## src/rtl/turbo_half_iter_scheduler.sv

```systemverilog
// Half-iteration sequencer for a turbo decoder sharing one BCJR engine between
// decoder 0 (natural order) and decoder 1 (interleaved order).
module turbo_half_iter_scheduler #(
  parameter int MAX_ITER = 4,
  parameter int ITER_W   = 3,
  parameter int TIMEOUT  = 64,
  parameter int TO_W     = 7
) (
  input  logic              clk,
  input  logic              rst_n,
  input  logic              start,
  input  logic [ITER_W-1:0] iter_req,
  input  logic              abort,
  output logic              bcjr_in_valid,
  input  logic              bcjr_out_valid,
  output logic              dec_sel,
  output logic              use_apriori,
  output logic              ext_wr_en,
  output logic [ITER_W:0]   half_cnt,
  output logic              busy,
  output logic              done,
  output logic              timeout_err
);

  typedef enum logic [2:0] {S_IDLE, S_ISSUE, S_WAIT, S_NEXT, S_DONE} state_t;

  state_t            state;
  logic [ITER_W-1:0] n_iter;
  logic [ITER_W-1:0] req_clamp;
  logic [ITER_W:0]   last_half;
  logic [TO_W-1:0]   wd;

  // A request of zero still runs one full iteration.
  always_comb begin
    req_clamp = iter_req;
    if (iter_req == '0)
      req_clamp = ITER_W'(1);
    else if (iter_req > ITER_W'(MAX_ITER))
      req_clamp = ITER_W'(MAX_ITER);
  end

  assign last_half   = {n_iter, 1'b0} - (ITER_W+1)'(1);
  assign use_apriori = (half_cnt != '0);
  assign ext_wr_en   = bcjr_out_valid && (state == S_WAIT);

  // bcjr_in_valid, done and busy are flopped together with the state so they
  // track it exactly without decode glitches.
  always_ff @(posedge clk or negedge rst_n) begin
    if (!rst_n) begin
      state         <= S_IDLE;
      n_iter        <= '0;
      wd            <= '0;
      half_cnt      <= '0;
      dec_sel       <= 1'b0;
      timeout_err   <= 1'b0;
      bcjr_in_valid <= 1'b0;
      done          <= 1'b0;
      busy          <= 1'b0;
    end else begin
      bcjr_in_valid <= 1'b0;
      done          <= 1'b0;
      if (abort) begin
        state <= S_IDLE;
        busy  <= 1'b0;
      end else begin
        case (state)
          S_IDLE: if (start) begin
            n_iter        <= req_clamp;
            half_cnt      <= '0;
            dec_sel       <= 1'b0;
            timeout_err   <= 1'b0;
            bcjr_in_valid <= 1'b1;
            busy          <= 1'b1;
            state         <= S_ISSUE;
          end
          S_ISSUE: begin
            wd    <= '0;
            state <= S_WAIT;
          end
          S_WAIT: begin
            if (bcjr_out_valid) begin
              if (half_cnt == last_half) begin
                done  <= 1'b1;
                state <= S_DONE;
              end else begin
                state <= S_NEXT;
              end
            end else if (wd == TO_W'(TIMEOUT-1)) begin
              timeout_err <= 1'b1;
              busy        <= 1'b0;
              state       <= S_IDLE;
            end else begin
              wd <= wd + TO_W'(1);
            end
          end
          S_NEXT: begin
            half_cnt      <= half_cnt + (ITER_W+1)'(1);
            dec_sel       <= ~dec_sel;
            bcjr_in_valid <= 1'b1;
            state         <= S_ISSUE;
          end
          S_DONE: begin
            busy  <= 1'b0;
            state <= S_IDLE;
          end
          default: begin
            busy  <= 1'b0;
            state <= S_IDLE;
          end
        endcase
      end
    end
  end

endmodule
```

## config.mk

```make
export PLATFORM = asap7
export DESIGN_NAME = turbo_half_iter_scheduler
export DESIGN_NICKNAME = d
export VERILOG_FILES = /design/src/rtl/turbo_half_iter_scheduler.sv
export SDC_FILE = /design/constraint.sdc
export NUM_CORES = 1
export LEC_CHECK = 0
export BUFFER_PORTS_ARGS = -buffer_cell BUFx2_ASAP7_75t_R
export CAP_MARGIN = 20
export CORE_AREA = 1 1 7.1 7.3
export CORNER = BC
export CTS_BUF_LIST = BUFx2_ASAP7_75t_R
export DETAILED_ROUTE_END_ITERATION = 6
export DIE_AREA = 0 0 8.1 8.3
export MAX_ROUTING_LAYER = M5
export PLACE_DENSITY = 0.74
export SYNTH_ARGS = -nofsm -noshare
export SYNTH_HDL_FRONTEND = slang
export SYNTH_SLANG_ARGS = --single-unit
export TNS_END_PERCENT = 100
```

## constraint.sdc

```tcl
# times in ps, capacitances in fF
create_clock -name clk -period 190 [get_ports clk]
set_input_delay 9.5 -clock clk [delete_from_list [all_inputs] [get_ports clk]]
set_output_delay 9.5 -clock clk [all_outputs]
set_load 3 [all_outputs]
```

==> results of run 1 <==
kinds of logic (layout without fill, tap and decap cells):
| logic type | count (synthesis) | count (layout) | synth area share, % |
|---|---|---|---|
| buf+inv | 32 | 68 | 8.10 |
| simple gates | 49 | 49 | 25.0 |
| xor+xnor | 4 | 4 | 3.36 |
| compound gates | 29 | 29 | 19.6 |
| other cells | 1 | 22 | 0.229 |
| flops | 22 | 22 | 43.7 |
layout make-up:
class,count,area [um2]
inverter,28,1.25
tap,46,1.34
timing repair buffer,36,2.76
clock inverter,1,0.0729
sequential,22,8.34
tie,22,0.962
clock buffer,3,0.219
multi-input combinational,82,9.20
fill,211,13.4
critical path, stage by stage (launching register included):
cell	delay (ps)
DFFASRHQNx1	47
OR5x2	49
OA31x2	27
AOI21x1	19
AO221x2	27
cell usage in the layout, fill, tap and decap left out, types with 2 or more instances in the layout:
cell type,count
AND4x1,4
TIEHIx1,22
BUFx3,9
AO211x2,2
OA31x2,2
XNOR2x2,3
OR3x1,3
AND2x2,3
OA21x2,3
OR4x1,4
INVx3,2
AND4x2,3
DFFASRHQNx1,22
BUFx2,30
INVx1,27
OR2x2,2
AO21x1,11
NAND2x1,3
AOI21x1,3
NOR2x1,9
OAI21x1,2
AND3x1,11
AO221x2,5
metrics by stage:
step	area (um2)	power [mW]	setup slack, ps	utilization, %	hold slack (ps)
after floorplan	20.0	0.331	8.15	-	-7.40
after global placement	23.0	0.374	15.8	61.1	20.4
after detailed placement	23.0	0.377	12.8	61.1	21.0
after CTS	24.0	0.463	4.14	63.9	0.212
after global routing	24.1	0.478	3.76	64.3	0.406
final	24.1	0.462	6.85	64.3	0.829
what timing repair did:
item,CTS,global route
hold buffers,8,1
endpoints found under the setup margin,1,1
hold endpoints to repair,30,1
pin swaps,0,0
resized for setup,0,1
setup buffers,2,0
sequential cells by signal, summed over array words and instances (netlist names):
| register | flops |
|---|---|
| timeout_err | 1 |
| busy | 1 |
| bcjr_in_valid | 1 |
| state | 3 |
| wd | 7 |
| done | 1 |
| dec_sel | 1 |
| n_iter | 3 |
| half_cnt | 4 |
power breakdown:
| part | internal [mW] | switching, mW |
|---|---|---|
| registers | 0.156 | 0.0253 |
| logic | 0.0978 | 0.102 |
| clock network | 0.0247 | 0.0559 |
per-layer routing:
layer,global-route usage [%],vias up,wire length [um]
M5,2.30,0,11
M4,1.22,14,27
M6,-,0,0
M7,-,-,0
M1,-,559,-
M2,13.3,791,123
M3,14.6,83,175
final timing paths:
path | start | endpoint | slack [ps]
max | wd[1] | wd[5] | 7
min | rst_n | done | 0.8
max reg2reg | wd[1] | wd[5] | 7
min reg2reg | wd[6] | wd[6] | 37
max in group asynchronous | rst_n | half_cnt[2] | 172
min in group clk | iter_req[1] | n_iter[1] | 5
==> run summary, run 1 <==
synthesized flop and latch total: 22
fmax: 5.46 GHz
Total GRT Usage: 8.47%
ranking of synthesized cells by area: DFFASRHQNx1, INVx1, AND3x1
htree depth: 1
pin count of the biggest net entering global routing: 23
port buffer count: 18
post-route clock period utilization: 96.4%
Vias/cell: 6.03
Die Y: 8.30 um
CP max FO: 6
final setup fails: 0
WP data arrival: 206 ps
final hold vios: 0
library cells used by synthesis: 30
cell with the most instances after synthesis: INVx1
Worst Max-Slew Pin Slew: 70.5 ps
status: finished, final reports clean
Placed Cells: 225
most frequent cells after synthesis: INVx1, DFFASRHQNx1, AND3x1, AO21x1, NOR2x1
Detailed Route WL: 337 um
CORE AREA: 37.6 um2
VDD IR max: 0.00573 V
synthesized area per cell: 0.139 um2
sequential cell area fraction in the yosys report: 43.7%
Avg WL per Cell: 1.40 um
row count: 23
Initial Util: 50.8%
Post-Layout Cell Count: 240
share of cells above drive strength 1: 36.1%
fin. max-slew vios: 0
DRC: 0
IO Pins: 19
GR Overflow Total: 0
nets: 203
Detail Route Antenna Nets: 0
total number of vias: 1447
top-area cell type share of the netlist area: 43.7%
worst skew pair latency: 36 ps
min cycle time layout: 183 ps
CP Capture Type: register
worst rel slew slack: 78.0%
Reg clk slew, reported paths: 29 ps
Initial DRT Pass Iterations: 2
dpl hpwl: 267 um
skew final: 3.36 ps
unrepaired setup endpoints after global routing: false
post-synth top area cell: DFFASRHQNx1
Syn-to-layout area delta: 26.6%
root buf cell: BUFx2
number of synthesis warnings: 1
first-pass GRT wire length: 572 um
cts bufs inserted: 3
total die area: 67.2 um2
R2R cell count: 4
total negative slack: 0 ps
WP data required: 213 ps
GP Congestion: 0.543
Synth Cell Area: 19.1 um2
PwrDens: 19100 mW/mm2
Cells after Synth: 137
CTS sink cnt: 22
Setup CP Type: register to register
CTS tree: built
Critical Path Source Type: register
Hold/Removal Path Class: input port to async pin
Iter 0 DRT Violations: 3
leakage power: 11.9 nW
n_diodes: 0
asr flop ratio synth: 100%
Clock Tree Buf Depth: 2
Primary FF master, synth: DFFASRHQNx1
die width: 8.10 um
vias in the first global route: 1366
number of max-cap violations: 0
Note: power is estimated with default switching activity, not from simulation.
==> run 2, diff against run 1 <==
==> constraint.sdc (replaced) <==
# times in ps, capacitances in fF
create_clock -name clk -period 190 [get_ports clk]
set_input_delay 9.5 -clock clk [delete_from_list [all_inputs] [get_ports clk]]
set_output_delay 9.5 -clock clk [all_outputs]
set_load 0.5 [all_outputs]
==> run 2 against run 1 <==
Design area decreased by 0.24%. Core utilization fell by 0.16 points. Wire length grew 0.30%. Non-clock buffer count is the same. Via count increased by 0.55%. Sequential cell count is the same. Critical path depth is the same. Final cell count did not move. Clock power barely moved. Sequential share of layout area rose by 0.084 points. Fmax barely moved. Global-route usage is essentially flat.
==> run summary, run 2 (synthesis gave the netlist of run 1 again) <==
total number of vias: 1455 (+0.55%)
fin. max-slew vios: 0 (unchanged)
Syn-to-layout area delta: 26.3%
Reg with most FFs: wd
Top Registers: wd x7, half_cnt x4
Reg-to-Reg Start: wd[1]
worst rel slew slack: 78.0% (about the same)
CP cell instances: OR5x2 -> OA31x2 -> AOI21x1 -> AO221x2
Comb pwr share: 41.1% (-2.1 points)
total die area: 67.2 um2 (unchanged)
WP data required: 213 ps (about the same)
Hold/Removal Path Class: input port to async pin
leakage power: 11.9 nW (-0.33%)
PwrDens: 18500 mW/mm2 (-3.5%)
row count: 23 (unchanged)
root buf cell: BUFx2
commonest non-fill, non-tap cells in the layout: BUFx2, INVx1, DFFASRHQNx1, TIEHIx1
port buffer count: 18 (unchanged)
Die Y: 8.30 um (unchanged)
Detailed Route WL: 338 um (+0.30%)
slowest CP cell: OR5x2
Iter 0 DRT Violations: 6 (+3)
skew final: 3.86 ps (+0.501 ps)
final setup fails: 0 (unchanged)
Detail Route Antenna Nets: 0 (unchanged)
total negative slack: 0 ps (unchanged)
n_diodes: 0 (unchanged)
Critical Path Source Type: register
share of cells above drive strength 1: 35.6% (-0.52 points)
cts bufs inserted: 3 (unchanged)
number of max-cap violations: 0 (unchanged)
max reg flops: 7 (unchanged)
pin count of the biggest net entering global routing: 23 (unchanged)
Worst Max-Slew Pin Slew: 70.4 ps (-0.102 ps)
Buf/Inv on CP: 0 (unchanged)
CP Capture Type: register
nets: 203 (unchanged)
first-pass GRT wire length: 570 um (-0.35%)
Initial Util: 50.8% (unchanged)
min cycle time layout: 183 ps (+0.0983 ps)
Internal: 0.278 mW (-0.36%)
Setup CP Type: register to register
switching power total: 0.167 mW (-8.8%)
Sequential Power Share: 40.8% (+1.5 points)
GP Congestion: 0.543 (unchanged)
cell family with most CP delay: compound AO/OA/AOI/OAI gates
most common cell after layout, fill and taps aside: BUFx2
VDD IR max: 0.00564 V (-1.5%)
die width: 8.10 um (unchanged)
cts repair resizes: 0 (unchanged)
CTS tree: built
Avg WL per Cell: 1.41 um (+0.30%)
Fin Hold WS: 0.520 ps (-0.308 ps)
reg2reg end: wd[5]
dpl hpwl: 267 um (unchanged)
unrepaired setup endpoints after global routing: false
R2R cell count: 4 (unchanged)
Clk pwr share: 18.1% (+0.7 points)
Reg clk slew, reported paths: 29 ps (about the same)
sw frac: 37.5% (-2.1 points)
vias in the first global route: 1366 (unchanged)
DRC: 0 (unchanged)
CTS sink cnt: 22 (unchanged)
Crit path largest cell delay: 49 ps (about the same)
Initial DRT Pass Iterations: 2 (unchanged)
final hold vios: 0 (unchanged)
CORE AREA: 37.6 um2 (unchanged)
post-route clock period utilization: 96.4% (about the same)
Vias/cell: 6.06 (+0.55%)
worst skew pair latency: 36 ps (about the same)
Clock Tree Buf Depth: 2 (unchanged)
fmax: 5.46 GHz (about the same)
htree depth: 1 (unchanged)
status: finished, final reports clean
IO Pins: 19 (unchanged)
GR Overflow Total: 0 (unchanged)
CP max FO: 6 (unchanged)
R2R Setup Slk: 7 ps (about the same)
WP data arrival: 206 ps (about the same)
Total GRT Usage: 8.45% (-0.028 points)
-- run 2: cell types whose count changed in the layout (fill, tap and decap cells not counted) --
cell,change
NOR2x1,+1
NOR2x2,-1
-- run 2: power by group through the flow --
stage / sequential (mW) / clock (mW) / combinational, mW
after floorplan: 0.184 / 0 / 0.132
after global routing: 0.184 / 0.0852 / 0.192
final: 0.182 / 0.0804 / 0.183
after detailed placement: 0.189 / 0 / 0.172
after CTS: 0.183 / 0.0821 / 0.180
after global placement: 0.188 / 0 / 0.170
-- run 2: how the worst max path moves through the flow --
stage | from | endpoint | depth (start not counted)
after CTS | state[1] | ext_wr_en | 4
final | wd[1] | wd[5] | 4
after floorplan | wd[0] | wd[1] | 4
after detailed placement | wd[1] | wd[5] | 4
after global placement | wd[1] | wd[2] | 4
after global routing | state[0] | ext_wr_en | 4
-- run 2: metrics by stage --
step | area (um2) | instances | total power, mW | setup slack (ps) | util, %
6_report | 24.1 | 240 | 0.445 | 6.76 | 64.1
5_1_grt | 24.1 | 240 | 0.461 | 2.39 | 64.1
4_1_cts | 23.9 | 238 | 0.445 | 3.86 | 63.7
3_5_place_dp | 23.0 | 225 | 0.361 | 12.8 | 61.1
3_3_place_gp | 23.0 | 225 | 0.359 | 15.8 | 61.1
2_1_floorplan | 20.0 | 158 | 0.316 | 8.15 | -
-- run 2: what timing repair did --
item	4_1_cts	5_1_grt
setup endpoints to repair	1	1
endpoints found under the hold margin	30	1
gates cloned	0	0
setup buffers	1	1
hold buffers	8	1
-- run 2: worst min-delay path, stage by stage --
cell	delay, ps
BUFx2	10
BUFx2	11
BUFx2	35
-- run 2: cell type report --
| class | instances | area (um2) |
|---|---|---|
| Tap cell | 46 | 1.34 |
| Sequential cell | 22 | 8.34 |
| Clock buffer | 3 | 0.219 |
| Tie cell | 22 | 0.962 |
| Multi-Input combinational cell | 82 | 9.14 |
| Clock inverter | 1 | 0.0729 |
| Fill cell | 211 | 13.5 |
| Timing Repair Buffer | 36 | 2.76 |
| Inverter | 28 | 1.25 |
-- run 2: layer usage --
| metal | up-vias | global-route usage [%] | wire [um] |
|---|---|---|---|
| M4 | 16 | 1.22 | 27 |
| M3 | 93 | 14.6 | 177 |
| M7 | - | - | 0 |
| M1 | 559 | - | - |
| M5 | 0 | 2.30 | 11 |
| M2 | 787 | 13.2 | 120 |
| M6 | 0 | - | 0 |
==> run 3, diff against run 2 <==
Settings changed: CELL_PAD_IN_SITES_DETAIL_PLACEMENT set to 1, CELL_PAD_IN_SITES_GLOBAL_PLACEMENT set to 1, CORE_AREA 1 1 7.1 7.3 to 1 1 7.5 7.7, DIE_AREA 0 0 8.1 8.3 to 0 0 8.5 8.7, PLACE_DENSITY 0.74 to unset, PLACE_DENSITY_LB_ADDON set to 0.1.
==> run 3 against run 2 <==
First-iteration DRC count rose to 4.8 times the previous value. Final cell count rose by 1.7%. Largest power group unchanged. Clock skew fell by 0.44 ps. Design area rose by 1.1%. Sequential share of layout area fell by 0.37 points. Via count fell by 1.7%. Sequential cell count did not move. Combinational power barely moved. Count of clock-buffer cells in the layout did not move. Wire length rose by 13%. Setup slack improved by 5.3 ps. Hold slack improved by 1.2 ps.
==> run summary, run 3 (synthesis gave the netlist of run 1 again) <==
status: finished, final reports clean
Critical Path Source Type: register
vias in the first global route: 1399 (+2.4%)
WP data required: 216 ps (+3 ps)
htree depth: 1 (unchanged)
total negative slack: 0 ps (unchanged)
Die Y: 8.70 um (+4.8%)
GR Overflow Total: 0 (unchanged)
Detail Route Antenna Nets: 0 (unchanged)
total die area: 74.0 um2 (+10%)
CTS tree: built
skew final: 3.42 ps (-0.436 ps)
leakage power: 12.1 nW (+2.1%)
Setup CP Type: register to register
uppermost layer routed: M5
M4 wire length: 28 um (+3.7%)
Vias/cell: 5.86 (-3.3%)
Clock Tree Buf Depth: 2 (unchanged)
DRT M2 WL: 145 um (+21%)
Iter 0 DRT Violations: 29 (+23)
Total GRT Usage: 8.60% (+0.16 points)
post-route clock period utilization: 93.6% (-2.8 points)
cts bufs inserted: 3 (unchanged)
first-pass GRT wire length: 621 um (+8.9%)
number of max-cap violations: 0 (unchanged)
commonest non-fill, non-tap cells in the layout: BUFx2, INVx1, DFFASRHQNx1, TIEHIx1
CP cell instances: BUFx3 -> OR2x2 -> AO211x2 -> INVx3 -> AND4x1 -> OA21x2
fmax: 5.62 GHz (+3.0%)
CP max FO: 8 (+2)
fin. max-slew vios: 0 (unchanged)
most common cell after layout, fill and taps aside: BUFx2
final hold vios: 0 (unchanged)
port buffer count: 18 (unchanged)
Reg with most FFs: wd
min cycle time layout: 178 ps (-5.34 ps)
share of cells above drive strength 1: 36.7% (+1.2 points)
Avg WL per Cell: 1.57 um (+11%)
CTS sink cnt: 22 (unchanged)
final setup fails: 0 (unchanged)
VDD IR max: 0.00339 V (-40%)
CP Capture Type: register
Hold/Removal Path Class: input port to async pin
slowest CP cell: DFFASRHQNx1
Worst Max-Slew Pin Slew: 72.1 ps (+1.71 ps)
Initial Util: 45.8% (-5.0 points)
fill count: 323 (+53%)
nets: 205 (+0.99%)
design area: 24.3 um2 (+1.1%)
Top Registers: wd x7, half_cnt x4
Reg clk slew, reported paths: 30 ps (about the same)
GP Congestion: 0.533 (-1.8%)
row count: 24 (+4.3%)
Crit path largest cell delay: 50 ps (about the same)
PwrDens: 18500 mW/mm2 (about the same)
die width: 8.50 um (+4.9%)
area post-placement: 23.0 um2 (+0.25%)
max reg flops: 7 (unchanged)
n_diodes: 0 (unchanged)
pin count of the biggest net entering global routing: 23 (unchanged)
WP data arrival: 204 ps (-2 ps)
Syn-to-layout area delta: 27.7%
Detailed Route WL: 382 um (+13%)
worst rel slew slack: 77.5% (-0.54 points)
M3 routed WL: 200 um (+13%)
root buf cell: BUFx2
IO Pins: 19 (unchanged)
worst skew pair latency: 36 ps (about the same)
dpl hpwl: 287 um (+7.4%)
total number of vias: 1430 (-1.7%)
CORE AREA: 41.6 um2 (+11%)
unrepaired setup endpoints after global routing: false
DRC: 0 (unchanged)
Initial DRT Pass Iterations: 2 (unchanged)
[run 3: cell count changes in the layout (fill, tap and decap cells not counted)]
| cell | delta |
|---|---|
| NOR2x2 | +1 |
| BUFx2 | +2 |
| NOR2x1 | -1 |
[run 3: per-stage QoR]
stage	instances	hold slack [ps]	utilization (%)	power [mW]	setup slack, ps
after floorplan	158	-7.40	-	0.316	8.15
after global placement	227	20.3	55.3	0.359	15.9
after detailed placement	227	20.6	55.3	0.363	14.7
after CTS	243	1.53	58.1	0.449	1.81
after global routing	244	2.52	58.5	0.466	6.64
final	244	1.77	58.5	0.450	12.1
[run 3: what timing repair did]
action / in CTS / in global routing
setup buffers: 1 / 1
gates resized for setup: 0 / 1
hold endpoints to repair: 30 / 0
hold buffers: 11 / 0
setup endpoints to repair: 1 / 1
[run 3: metal layers]
| metal | vias up | GRT usage [%] |
|---|---|---|
| M1 | 563 | - |
| M2 | 802 | 14.8 |
| M3 | 53 | 13.7 |
| M4 | 12 | 1.69 |
| M5 | 0 | 1.91 |
| M6 | 0 | - |
| M7 | - | - |
[run 3: worst paths after layout]
| path | startpoint | end | slack (ps) | cells past startpoint |
|---|---|---|---|---|
| worst max-delay path | state[0] | half_cnt[3] | 12 | 6 |
| worst min-delay path | rst_n | busy | 2 | 3 |
| worst max register to register | state[0] | half_cnt[3] | 12 | 6 |
| worst min register to register | wd[6] | wd[6] | 40 | 1 |
| max in group asynchronous | rst_n | wd[3] | 171 | 3 |
| min in group clk | bcjr_out_valid | state[0] | 10 | 4 |
[run 3: power by group]
part | internal (mW) | switching (mW) | total, mW | leakage, nW
logic | 0.0977 | 0.0884 | 0.186 | 9.65
registers | 0.156 | 0.0261 | 0.183 | 2.31
clock network | 0.0246 | 0.0564 | 0.0810 | 0.179
[run 3: area by class of cell]
class / instances / area [um2] / share of cell area, %
Sequential cell: 22 / 8.34 / 34.3
Tie cell: 22 / 0.962 / 3.95
Multi-Input combinational cell: 82 / 9.20 / 37.8
Clock inverter: 1 / 0.0729 / 0.299
Inverter: 28 / 1.25 / 5.15
Tap cell: 48 / 1.40 / 5.75
Timing Repair Buffer: 38 / 2.90 / 11.9
Clock buffer: 3 / 0.219 / 0.898
[run 3: worst max-delay path, delay by kind of cell, from the launching register on]
family | cells | cell delay [ps]
DFF | 1 | 50
buffers and inverters | 2 | 35
and+or+nand+nor | 2 | 41
AOI/OAI and AO/OA | 2 | 39
